File: config.mk
export PLATFORM = asap7
export DESIGN_NAME = apb_master
export DESIGN_NICKNAME = d
export VERILOG_FILES = /design/src/rtl/apb_pkg.sv /design/src/rtl/apb_master.sv
export SDC_FILE = /design/constraint.sdc
export NUM_CORES = 1
export LEC_CHECK = 0
export ABC_CLOCK_PERIOD_IN_PS = 470
export BUFFER_PORTS_ARGS = -buffer_cell BUFx2_ASAP7_75t_R
export CAP_MARGIN = 20
export CORE_UTILIZATION = 54
export CORNER = BC
export DETAILED_ROUTE_END_ITERATION = 10
export PLACE_DENSITY = 0.87
export SYNTH_ARGS = -nofsm -noshare
export SYNTH_HDL_FRONTEND = slang
export SYNTH_SLANG_ARGS = --single-unit
File: constraint.sdc
# times in ps, capacitances in fF
create_clock -name pclk -period 470 [get_ports pclk]
set_clock_uncertainty 10 [all_clocks]
set_input_delay 47 -clock pclk [delete_from_list [all_inputs] [get_ports pclk]]
set_output_delay 47 -clock pclk [all_outputs]
set_load 1 [all_outputs]
File: src/rtl/apb_pkg.sv
// ============================================================================
// Module      : apb_pkg
// Description : Shared types and default widths for the APB initiator.
//               Holds the state encoding, the request/response bundles and
//               the default address/data widths.
// Revision    : 1.0 - initial release
// ============================================================================
`default_nettype none

package apb_pkg;

    localparam int c_apb_addr_w = 32;
    localparam int c_apb_data_w = 32;

    typedef enum logic [1:0] {
        IDLE   = 2'd0,
        SETUP  = 2'd1,
        ACCESS = 2'd2,
        RESP   = 2'd3
    } apb_state_e;

    typedef struct packed {
        logic [c_apb_addr_w-1:0] addr;
        logic [c_apb_data_w-1:0] wdata;
        logic                    write;
    } apb_req_t;

    typedef struct packed {
        logic [c_apb_data_w-1:0] rdata;
        logic                    slverr;
    } apb_resp_t;

endpackage

`default_nettype wire

File: src/rtl/apb_master.sv
// ============================================================================
// Module      : apb_master
// Description : APB initiator. Takes single read/write commands on a
//               valid/ready request channel, runs the APB SETUP/ACCESS
//               phases, waits on pready and returns read data plus error
//               status on a valid/ready response channel.
// Revision    : 1.0 - initial release
//
// Parameters  : ADDR_W         - paddr / req_addr width
//               DATA_W         - pwdata / prdata / req_wdata / resp_rdata width
//               TIMEOUT_CYCLES - ACCESS-phase cycle limit (>= 1), only used
//                                when APB_MASTER_TIMEOUT_EN is defined
//
// Build macro : APB_MASTER_TIMEOUT_EN - adds an ACCESS-phase watchdog that
//               ends a stalled transfer with resp_slverr = 1.
//
// Ports       : pclk, presetn        - clock, synchronous active-low reset
//               req_valid/req_ready  - command handshake
//               req_addr/req_wdata/req_write - command payload
//               resp_valid/resp_ready - response handshake
//               resp_rdata/resp_slverr - response payload
//               paddr/pwdata/pwrite/psel/penable - APB requester outputs
//               prdata/pready/pslverr - APB completer inputs
// ============================================================================
`default_nettype none

module apb_master
    import apb_pkg::*;
#(
    parameter int ADDR_W         = c_apb_addr_w,
    parameter int DATA_W         = c_apb_data_w,
    parameter int TIMEOUT_CYCLES = 16
) (
    input  logic              pclk,
    input  logic              presetn,

    input  logic              req_valid,
    output logic              req_ready,
    input  logic [ADDR_W-1:0] req_addr,
    input  logic [DATA_W-1:0] req_wdata,
    input  logic              req_write,

    output logic              resp_valid,
    input  logic              resp_ready,
    output logic [DATA_W-1:0] resp_rdata,
    output logic              resp_slverr,

    output logic [ADDR_W-1:0] paddr,
    output logic [DATA_W-1:0] pwdata,
    output logic              pwrite,
    output logic              psel,
    output logic              penable,
    input  logic [DATA_W-1:0] prdata,
    input  logic              pready,
    input  logic              pslverr
);

    localparam logic [1:0] c_st_idle   = IDLE;
    localparam logic [1:0] c_st_setup  = SETUP;
    localparam logic [1:0] c_st_access = ACCESS;
    localparam logic [1:0] c_st_resp   = RESP;

    if (TIMEOUT_CYCLES < 1) begin : g_bad_timeout_cycles
        $error("apb_master: TIMEOUT_CYCLES must be >= 1");
    end

    logic [1:0]        r_state;
    logic [ADDR_W-1:0] r_paddr;
    logic [DATA_W-1:0] r_pwdata;
    logic              r_pwrite;
    logic              r_psel;
    logic              r_penable;
    logic              r_resp_valid;
    logic [DATA_W-1:0] r_resp_rdata;
    logic              r_resp_slverr;

    logic              w_expire;
    logic              w_complete;
    logic [DATA_W-1:0] w_rdata_nxt;
    logic              w_slverr_nxt;

`ifdef APB_MASTER_TIMEOUT_EN
    localparam int c_cnt_w = $clog2(TIMEOUT_CYCLES + 1);

    logic [c_cnt_w-1:0] r_cnt;

    // Expiry fires on the edge that would make the count of stalled ACCESS
    // cycles equal TIMEOUT_CYCLES; pready on that edge still wins.
    assign w_expire = (r_state == c_st_access) && !pready &&
                      (r_cnt == c_cnt_w'(TIMEOUT_CYCLES - 1));

    always_ff @(posedge pclk) begin
        if (!presetn) begin
            r_cnt <= '0;
        end else if (r_state == c_st_setup) begin
            r_cnt <= '0;
        end else if ((r_state == c_st_access) && !pready) begin
            r_cnt <= r_cnt + c_cnt_w'(1);
        end
    end
`else
    assign w_expire = 1'b0;
`endif

    assign w_complete   = (r_state == c_st_access) && (pready || w_expire);
    // A timed-out transfer has no valid prdata, so it reports zero data.
    assign w_rdata_nxt  = (pready && !r_pwrite) ? prdata : '0;
    assign w_slverr_nxt = pready ? pslverr : 1'b1;

    always_ff @(posedge pclk) begin
        if (!presetn) begin
            r_state       <= c_st_idle;
            r_paddr       <= '0;
            r_pwdata      <= '0;
            r_pwrite      <= 1'b0;
            r_psel        <= 1'b0;
            r_penable     <= 1'b0;
            r_resp_valid  <= 1'b0;
            r_resp_rdata  <= '0;
            r_resp_slverr <= 1'b0;
        end else begin
            case (r_state)
                c_st_idle: begin
                    if (req_valid) begin
                        r_paddr   <= req_addr;
                        r_pwdata  <= req_wdata;
                        r_pwrite  <= req_write;
                        r_psel    <= 1'b1;
                        r_penable <= 1'b0;
                        r_state   <= c_st_setup;
                    end
                end
                c_st_setup: begin
                    r_penable <= 1'b1;
                    r_state   <= c_st_access;
                end
                c_st_access: begin
                    if (w_complete) begin
                        r_resp_rdata  <= w_rdata_nxt;
                        r_resp_slverr <= w_slverr_nxt;
                        r_resp_valid  <= 1'b1;
                        r_psel        <= 1'b0;
                        r_penable     <= 1'b0;
                        r_state       <= c_st_resp;
                    end
                end
                c_st_resp: begin
                    if (resp_ready) begin
                        r_resp_valid <= 1'b0;
                        r_state      <= c_st_idle;
                    end
                end
                default: begin
                    r_state <= c_st_idle;
                end
            endcase
        end
    end

    assign req_ready   = (r_state == c_st_idle);
    assign resp_valid  = r_resp_valid;
    assign resp_rdata  = r_resp_rdata;
    assign resp_slverr = r_resp_slverr;
    assign paddr       = r_paddr;
    assign pwdata      = r_pwdata;
    assign pwrite      = r_pwrite;
    assign psel        = r_psel;
    assign penable     = r_penable;

endmodule

`default_nettype wire

==> flow_summary_export.csv, run 1 <==
group,metric,value,unit
sta,setup_viol_count_final,0,
worst_setup_path,ff2ff_setup_slack,184,ps
min_path,hold_class,"input port to flip-flop",
power_and_ir_drop,internal_power,0.566,mW
final_layout,utilization,68.5,%
route,vias,5142,
clock_tree,ctsLongestPathBuffers,2,
placed_design,place_inst,775,
worst_setup_path,cp_cell_sequence,"BUFx3 -> NAND3x2 -> BUFx6f -> OA211x2",
synthesis,synthSimpleGateAreaFrac,24.0,%
clock_tree,cts_buffers,9,
worst_setup_path,worstPathMaxFanout,88,
placed_design,place_ws,190,ps
placed_design,dp_hpwl,1060,um
route,initialDrtViolationCount,156,
sta,layout_setup_ws,184,ps
route,dr.pass1.iters,3,
synthesis,syn_avg_cell_area,0.124,um^2
power_and_ir_drop,pwr-share-seq,50.2,%
worst_setup_path,arrival,316,ps
synthesis,synth_comb_area_leader,"simple AND/OR/NAND/NOR gates",
clock_tree,clkSinkCount,103,
worst_setup_path,cp-start-kind,"flip-flop",
synthesis,netlist_area,66.3,um^2
global_route,top_usage_layer,"M2",
global_route,grt_pass1_vias,5037,
floorplanning,die_area,171,um^2
placed_design,place_congestion,0.557,
clock_tree,htree_levels,3,
clock_tree,cts_root_buffer,"BUFx4",
final_layout,fillCellCount,604,
final_layout,multiInputGateArea,27.3,um^2
route,routed_wl,1440,um
placed_design,post_dp_cell_area,79.6,um^2
synthesis,synth_compound_area_share,17.1,%
final_layout,fin_area,81.5,um^2
power_and_ir_drop,ir_drop,5.37,mV
clock_tree,cts_hold_buf,0,
global_route,m2_usage,20.3,%
synthesis,yosys_warnings,1,
synthesis,synth_cell_type_count,20,
power_and_ir_drop,power_density,9660,mW/mm^2
power_and_ir_drop,leakagePower,51.0,nW
worst_setup_path,crit_required,500,ps
synthesis,seq_area_frac_synth,45.3,%
global_route,m3_usage,19.0,%
clock_tree,tritoncts,"done",
synthesis,synthArstFlopShare,0,%
synthesis,synthAdderAreaFrac,0,%
final_layout,fin_cells,790,
sta,setup-tns-final,0,ps
worst_setup_path,r2r-start,"r_state[0]",
sta,finalHoldViolCount,0,
placed_design,port_buffers,204,
floorplanning,ioPinCount,205,
worst_setup_path,cp-end-kind,"flip-flop",
synthesis,synth-seq-cells,103,
final_layout,antenna_cells,0,
worst_setup_path,critical_path_class,"flip-flop to flip-flop",
synthesis,synthXorXnorAreaFrac,0,%
route,antenna_left,0,
worst_setup_path,cp_num_buf_inv,2,
global_route,overflow,0,
power_and_ir_drop,p_comb_share,23.3,%
final_layout,seq_area,30.0,um^2
synthesis,netlist_instances,534,
global_route,grt_max_degree,89,
sta,rsz0062_at_grt,"no",
floorplanning,initial_utilization,55.8,%
power_and_ir_drop,totalPowerFinal,0.787,mW
run_status,outcome,"finished clean",
floorplanning,coreArea,119,um^2
sta,period_needed,286,ps
sta,finalMaxSlewViolations,0,
sta,period_share,60.9,%
final_layout,nets,809,
route,via_per_inst,6.51,
final_layout,area_growth,22.9,%
worst_setup_path,startpoint,"r_state[0]",
worst_setup_path,cp_top_family,"buffers and inverters",
sta,holdWs,4.64,ps
route,wire_per_inst,1.83,um
clock_tree,path_clk_slew,23,ps
final_layout,drive_gt1_share,46.5,%
floorplanning,die_x,13.1,um
power_and_ir_drop,power_switching_share,28.1,%
power_and_ir_drop,netSwitchingPower,0.221,mW
flow_run,maxCapViolations,0,
synthesis,synth_fp_nets,637,
power_and_ir_drop,clockPowerShare,26.5,%
min_path,worstHoldStart,"req_wdata[5]",
sta,tightest_slew,212,ps
global_route,grtUsageTotal,10.1,%
floorplanning,dieHeight,13.1,um
floorplanning,row_count,40,
sta,fmax,3.49,GHz
clock_tree,post-cts-setup-buffer-count,0,
worst_setup_path,critical_path.max_stage_delay,60,ps
synthesis,synth_ff_type,"DFFHQNx1",
route,drc,0,
sta,relSlewSlack,33.7,%
global_route,grt_pass1_wl,2230,um
worst_setup_path,cp_slowest_cell,"NAND3x2",
global_route,grt_util_m4,4.76,%
clock_tree,cts_resized,0,
clock_tree,clkLatencyLatePin,49,ps
[cell usage after synthesis (2+ instances only)]
| cell type | count | area, um^2 |
|---|---|---|
| INVx1 | 104 | 4.55 |
| DFFHQNx1 | 103 | 30.0 |
| NAND2x1 | 69 | 6.04 |
| OA211x2 | 67 | 7.81 |
| AND2x2 | 36 | 3.15 |
| AO21x1 | 35 | 3.06 |
| BUFx2 | 34 | 2.48 |
| AND4x1 | 33 | 3.37 |
| AND3x1 | 32 | 2.80 |
| BUFx3 | 7 | 0.612 |
| BUFx12f | 4 | 1.05 |
| BUFx6f | 2 | 0.292 |
[worst register-to-register path, stage delays in order (launching register included)]
cell	delay, ps
DFFHQNx1	37
BUFx3	37
NAND3x2	65
BUFx6f	42
OA211x2	86
[area by class of cell]
class	instances	area share [%]
Sequential cell	103	36.8
Tap cell	80	2.86
Inverter	105	5.65
Timing Repair Buffer	208	18.8
Clock inverter	3	0.340
Clock buffer	12	2.04
Multi-Input combinational cell	279	33.4
[logic make-up (layout without fill, tap and decap cells)]
logic type / after synthesis / count (layout)
AOI/OAI and AO/OA: 105 / 105
buffers and inverters: 152 / 328
and+or+nand+nor: 174 / 174
DFF: 103 / 103
[final timing paths]
path	to	cells past startpoint
max reg2reg	paddr[24]	4
max	paddr[24]	4
min reg2reg	resp_rdata[4]	3
min	pwdata[5]	2
[sequential cells by signal (all words and copies together) (netlist names)]
register and cells:
pwdata 32, r_state 2, penable 1, pwrite 1
paddr 32, resp_slverr 1, resp_valid 1, psel 1
resp_rdata 32
[cells in the final DEF (no fill, tap or decap)]
| cell | synthesis | final |
|---|---|---|
| BUFx2 | 34 | 205 |
| BUFx24 | 0 | 1 |
| INVx3 | 0 | 1 |
| BUFx4 | 0 | 9 |
| NOR2x1 | 1 | 1 |
| AND4x1 | 33 | 33 |
| BUFx12 | 0 | 1 |
| AND5x1 | 1 | 1 |
| INVx1 | 104 | 104 |
| NAND2x1 | 69 | 69 |
| AO31x2 | 1 | 1 |
| AO21x1 | 35 | 35 |
| NAND3x2 | 1 | 1 |
| DFFHQNx1 | 103 | 103 |
| BUFx3 | 7 | 2 |
| AND3x1 | 32 | 32 |
| OA21x2 | 1 | 1 |
| INVx5 | 0 | 2 |
| AO32x1 | 1 | 1 |
| BUFx6f | 2 | 2 |
| OA211x2 | 67 | 67 |
| INVx2 | 1 | 1 |
| AND2x2 | 36 | 36 |
| OR3x1 | 1 | 1 |
[power by group through the flow]
stage	clock, mW	sequential (mW)	combinational, mW
6_report	0.208	0.396	0.183
5_1_grt	0.219	0.397	0.191
4_1_cts	0.210	0.396	0.182
3_5_place_dp	0	0.408	0.181
3_3_place_gp	0	0.408	0.178
2_1_floorplan	0	0.403	0.138
[per-layer routing]
| layer | part of all wire, % | wire length, um |
|---|---|---|
| M7 | 0 | 0 |
| M2 | 33 | 470 |
| M6 | 0 | 0 |
| M4 | 13 | 182 |
| M5 | 9.0 | 130 |
| M3 | 46 | 661 |
No activity file was read; power rests on OpenSTA's default activity.
==> run 2: changes to the inputs <==
- ABC_AREA: default -> 1
- ABC_CLOCK_PERIOD_IN_PS: 470 -> 271
- CORE_UTILIZATION: 54 -> 51
- PLACE_DENSITY: 0.87 -> 0.82
- clock period: 470 -> 271 ps (I/O delays scaled with it)
==> run 2 against run 1 <==
  * Sequential share of layout area fell by 6.9 points
  * Cell count rose by 31%
  * Wire length rose by 19%
  * Critical endpoint is now pwdata[20]
  * Largest power group unchanged
  * Highest routed layer unchanged
==> flow_summary_export.csv, run 2 <==
group,metric,value,unit
run_status,outcome,"finished clean",
power_and_ir_drop,power_density,13100,mW/mm^2
synthesis,ys_top_cells_by_count,"142 x NAND2x1, 103 x DFFHQNx1, 103 x INVx1",
global_route,grt_max_degree,40,
clock_tree,cts_buffers,9,
synthesis,synth-seq-cells,103,
floorplanning,die_area,193,um^2
global_route,grt_pass1_wl,2780,um
synthesis,syn_avg_cell_area,0.123,um^2
floorplanning,initial_utilization,52.5,%
sta,layout_setup_ws,68.7,ps
final_layout,antenna_cells,0,
floorplanning,row_count,43,
global_route,overflow,0,
synthesis,yosysTopAreaCellShare,41.6,%
floorplanning,dieHeight,13.9,um
floorplanning,coreArea,137,um^2
placed_design,dp_hpwl,1140,um
worst_setup_path,cp-end-kind,"flip-flop",
floorplanning,ioPinCount,205,
route,dr.max_layer_used,"M5",
sta,period_share,74.6,%
synthesis,synthAdderAreaFrac,0,%
clock_tree,clkLatencyLatePin,49,ps
synthesis,yosys_warnings,1,
power_and_ir_drop,leakagePower,61.1,nW
sta,rsz0062_at_grt,"no",
power_and_ir_drop,pwr-share-seq,48.5,%
route,routed_wl,1720,um
synthesis,netlist_area,72.1,um^2
sta,relSlewSlack,64.7,%
power_and_ir_drop,internal_power,0.922,mW
worst_setup_path,worstPathMaxFanout,21,
final_layout,utilization,73.2,%
clock_tree,clkSinkCount,103,
synthesis,synthArstFlopShare,0,%
power_and_ir_drop,power_switching_share,30.0,%
final_layout,fillCellCount,620,
route,vias,6075,
power_and_ir_drop,p_comb_share,28.6,%
route,drc,0,
global_route,grtUsageTotal,11.1,%
flow_run,maxCapViolations,0,
synthesis,synth_compound_area_share,16.6,%
route,routed-wl-m4,163,um
worst_setup_path,cp_top_family,"simple AND/OR/NAND/NOR gates",
synthesis,synth.most_common_cell,"NAND2x1",
power_and_ir_drop,netSwitchingPower,0.395,mW
worst_setup_path,critical_path.max_stage_delay,56,ps
worst_setup_path,cp-start-kind,"flip-flop",
min_path,hold_class,"input port to flip-flop",
final_layout,layout.cells.most_common_list,"374 x BUFx2, 142 x NAND2x1, 103 x INVx1, 103 x DFFHQNx1, 72 x AOI21x1",
synthesis,synth_area_leaders,"DFFHQNx1 42%, NAND2x1 17%, AOI21x1 12%",
sta,holdWs,4.57,ps
final_layout,final_common_cell,"BUFx2",
route,wl_m3,858,um
final_layout,drive_gt1_share,45.6,%
sta,finalHoldViolCount,0,
power_and_ir_drop,clockPowerShare,22.9,%
worst_setup_path,cp_slowest_cell,"DFFHQNx1",
global_route,grt_pass1_vias,6146,
clock_tree,cts_root_buffer,"BUFx4",
clock_tree,post-cts-setup-buffer-count,0,
worst_setup_path,crit_required,299,ps
route,via_per_inst,5.86,
floorplanning,die_x,13.9,um
synthesis,synth_area_leader_cell,"DFFHQNx1",
placed_design,port_buffers,204,
power_and_ir_drop,ir_drop,5.41,mV
clock_tree,path_clk_slew,22,ps
route,antenna_left,0,
placed_design,place_congestion,0.570,
sta,setup-tns-final,0,ps
clock_tree,ctsLongestPathBuffers,2,
sta,finalMaxSlewViolations,0,
final_layout,nets,1050,
synthesis,seq_area_frac_synth,41.6,%
sta,fmax,4.94,GHz
worst_setup_path,cp_num_buf_inv,1,
synthesis,synthXorXnorAreaFrac,0,%
sta,period_needed,202,ps
route,wl_m2,561,um
synthesis,netlist_instances,588,
synthesis,synthSimpleGateAreaFrac,29.7,%
worst_setup_path,critical_path_class,"flip-flop to flip-flop",
synthesis,synth_cell_type_count,21,
power_and_ir_drop,totalPowerFinal,1.32,mW
synthesis,synth_comb_area_leader,"simple AND/OR/NAND/NOR gates",
route,dr.pass1.iters,3,
placed_design,place_ws,75.9,ps
route,wire_per_inst,1.66,um
route,initialDrtViolationCount,80,
synthesis,synth_ff_type,"DFFHQNx1",
sta,setup_viol_count_final,0,
final_layout,area_growth,39.2,%
clock_tree,tritoncts,"done",
sta,tightest_slew,113,ps
clock_tree,htree_levels,3,
synthesis,synth_fp_nets,691,
worst_setup_path,cp_cell_sequence,"AND2x4 -> NAND2x2 -> BUFx6f -> NAND2x1 -> AOI21x1",
worst_setup_path,arrival,230,ps
run 2: changes by cell type after synthesis, moves of 27 or more:
cell	delta
AND3x1	-27
NAND2x1	+73
AOI21x1	+72
AO21x1	-34
NOR2x1	+60
OA211x2	-67
AND4x1	-33
OAI21x1	+30
run 2: final timing paths:
kind,to,slack [ps],start,cells past startpoint
worst min-delay path,resp_rdata[0],5,prdata[0],5
worst max-delay path,pwdata[20],69,r_state[0],5
worst min register to register,resp_valid,26,resp_valid,1
worst max register to register,pwdata[20],69,r_state[0],5
run 2: worst register-to-register path, stage delays in order, from the launching register on:
cell	delay, ps
DFFHQNx1	56
AND2x4	24
NAND2x2	36
BUFx6f	33
NAND2x1	22
AOI21x1	10
run 2: cells by family (layout without fill, tap and decap cells):
logic type             after synthesis  after routing
DFF                                103            103
and+or+nand+nor                    242            242
buffers and inverters              140            503
AOI/OAI and AO/OA                  103            103
run 2: area by class of cell:
cell class,instances,area (um^2),share of cell area [%]
Tap cell,86,2.51,2.50
Timing Repair Buffer,383,28.4,28.3
Clock buffer,15,1.49,1.48
Multi-Input combinational cell,345,33.4,33.3
Sequential cell,103,30.0,29.9
Inverter,105,4.62,4.60
run 2: timing repair:
action,4_1_cts,5_1_grt
resized for setup,0,0
endpoints found under the hold margin,101,0
hold buffers,167,0
run 2: through the flow:
step,area [um^2],std cells
after floorplan,72.1,588
after global placement,86.8,855
after detailed placement,86.8,855
after CTS,100,1037
after global routing,100,1037
final,100,1037
run 2: power by group through the flow:
| stage | Sequential (mW) | Clock [mW] | Combinational (mW) |
|---|---|---|---|
| 2_1_floorplan | 0.660 | 0 | 0.244 |
| 3_3_place_gp | 0.661 | 0 | 0.317 |
| 3_5_place_dp | 0.662 | 0 | 0.320 |
| 4_1_cts | 0.639 | 0.304 | 0.374 |
| 5_1_grt | 0.641 | 0.319 | 0.393 |
| 6_report | 0.639 | 0.302 | 0.376 |
run 2: metal layers:
metal / vias up / GRT usage [%]
M1: 2453 / -
M2: 3053 / 21.3
M3: 413 / 23.2
M4: 156 / 3.86
M5: 0 / 5.99
M6: 0 / 0
M7: - / 0
==> run 3: changes to the inputs <==
- ABC_AREA: 1 -> 0
- ABC_CLOCK_PERIOD_IN_PS: 271 -> 210
- CORE_UTILIZATION: 51 -> 50
- clock period: 271 -> 210 ps (I/O delays scaled with it)
==> run 3 against run 2 <==
  * Worst hold slack lost 3.1 ps
  * Die area fell by 5.3%
  * Cell count fell by 6.1%
  * Combinational power is 33% higher
  * Via count decreased by 0.15%
  * Critical path type is now flip-flop to output pin
  * Setup slack worse by 53 ps
  * Global-route usage is 0.41 points higher
==> flow_summary_export.csv, run 3 (synthesized netlist as in run 1, its figures left out) <==
group,metric,value,unit
worst_setup_path,critical_path.max_stage_delay,46,ps
sta,finalHoldViolCount,0,
final_layout,drive_gt1_share,57.4,%
global_route,m2_usage,20.8,%
clock_tree,clkSinkCount,103,
sta,rsz0062_at_grt,"no",
worst_setup_path,cp_cell_sequence,"BUFx10 -> NAND2x1 -> INVx1 -> BUFx2",
placed_design,dp_hpwl,1090,um
worst_setup_path,ff2ff_setup_slack,28,ps
flow_run,maxCapViolations,0,
sta,tightest_slew,87.0,ps
global_route,grt_pass1_wl,2700,um
final_layout,fin_area,95.5,um^2
sta,finalMaxSlewViolations,0,
sta,relSlewSlack,72.8,%
clock_tree,cts_buffers,9,
floorplanning,dieHeight,13.5,um
worst_setup_path,r2r-start,"r_state[1]",
route,initialDrtViolationCount,169,
sta,setup-tns-final,0,ps
final_layout,antenna_cells,0,
final_layout,final_common_cell,"BUFx2",
floorplanning,initial_utilization,51.1,%
worst_setup_path,cp-end-kind,"output pin",
worst_setup_path,cp_slowest_cell,"DFFHQNx2",
worst_setup_path,ff2ff_path_depth,4,
route,dr.pass1.iters,4,
worst_setup_path,arrival,163,ps
route,antenna_left,0,
floorplanning,coreArea,130,um^2
worst_setup_path,crit_required,179,ps
power_and_ir_drop,ir_drop,8.90,mV
worst_setup_path,worst-path-stages,4,
worst_setup_path,cp-start-kind,"flip-flop",
worst_setup_path,critical_path_class,"flip-flop to output pin",
clock_tree,ctsLongestPathBuffers,2,
clock_tree,cts_root_buffer,"BUFx4",
worst_setup_path,cp_num_buf_inv,3,
route,wire_per_inst,1.78,um
placed_design,place_congestion,0.561,
route,vias,6066,
sta,setup_viol_count_final,0,
floorplanning,die_x,13.5,um
final_layout,area_growth,44.0,%
global_route,top_usage_layer,"M3",
floorplanning,die_area,183,um^2
clock_tree,htree_levels,3,
run_status,outcome,"finished clean",
floorplanning,ioPinCount,205,
placed_design,port_buffers,204,
global_route,grt_max_degree,59,
power_and_ir_drop,leakagePower,60.1,nW
worst_setup_path,reg2reg_to,"pwdata[0]",
placed_design,post_dp_cell_area,80.8,um^2
sta,fmax,5.15,GHz
global_route,grt_util_m4,4.20,%
route,drc,0,
min_path,hold_class,"input port to flip-flop",
power_and_ir_drop,power_density,19800,mW/mm^2
global_route,m3_usage,25.1,%
global_route,grt_pass1_vias,6036,
sta,period_share,92.5,%
clock_tree,path_clk_slew,21,ps
worst_setup_path,startpoint,"r_state[0]",
route,routed_wl,1730,um
route,via_per_inst,6.23,
floorplanning,row_count,42,
final_layout,nets,988,
clock_tree,clkLatencyLatePin,49,ps
global_route,overflow,0,
sta,period_needed,194,ps
final_layout,layout.cells.most_common_list,"375 x BUFx2, 104 x INVx1, 102 x DFFHQNx1",
worst_setup_path,cp_top_family,"buffers and inverters",
worst_setup_path,worstPathMaxFanout,38,
global_route,grtUsageTotal,11.5,%
worst_setup_path,worstSetupEndpoint,"req_ready",
clock_tree,tritoncts,"done",
[run 3: layer usage]
layer  up-vias  routed length [um]
M3         431                 892
M2        3040                 527
M4         160                 170
M6           0                   0
M7           -                   0
M1        2433                   -
M5           2                 143
[run 3: worst min path at each step]
stage / from / endpoint / slack, ps / depth (start not counted)
6_report: pready / r_state[0] / 1 / 5
4_1_cts: prdata[12] / resp_rdata[12] / -6 / 4
2_1_floorplan: resp_ready / resp_valid / 19 / 2
5_1_grt: pready / r_state[0] / 0.3 / 5
3_3_place_gp: req_wdata[28] / pwdata[28] / 33 / 2
3_5_place_dp: req_wdata[20] / pwdata[20] / 34 / 2
[run 3: metrics by stage]
step           std cells  setup WS (ps)  hold slack [ps]  power [mW]  utilization (%)
5_1_grt              974           7.77            0.252        1.93             73.6
2_1_floorplan        534           52.6             18.7        1.21                -
6_report             974           15.7             1.42        1.89             73.6
3_5_place_dp         788           32.9             33.5        1.33             62.2
3_3_place_gp         788           35.1             33.4        1.32             62.2
4_1_cts              966           2.48            -5.95        1.87             73.1
[run 3: worst register-to-register path: cells and delay by family, from the launching register on]
kind / cells / stage delay (ps)
flip-flops: 1 / 61
buffers and inverters: 1 / 28
AND/OR/NAND/NOR: 2 / 54
AO/OA/AOI/OAI: 1 / 22
[run 3: cell type report]
cell class | count | area [um^2]
well taps | 84 | 2.45
flip-flops and latches | 103 | 30.0
fillers | 565 | 34.3
multi-input cells | 279 | 27.3
clock buffers | 16 | 2.20
inverters | 105 | 4.61
repair buffers | 387 | 28.9
[run 3: power breakdown]
group	total (mW)	switching, mW	internal [mW]
combinational	0.501	0.225	0.275
sequential	0.880	0.0463	0.833
clock	0.508	0.243	0.265
total	1.89	0.514	1.37
[run 3: what timing repair did]
item,in CTS,in global routing
endpoints found under the setup margin,1,1
hold buffers,162,7
hold endpoints to repair,103,7
setup buffers,0,1
resized for setup,4,2
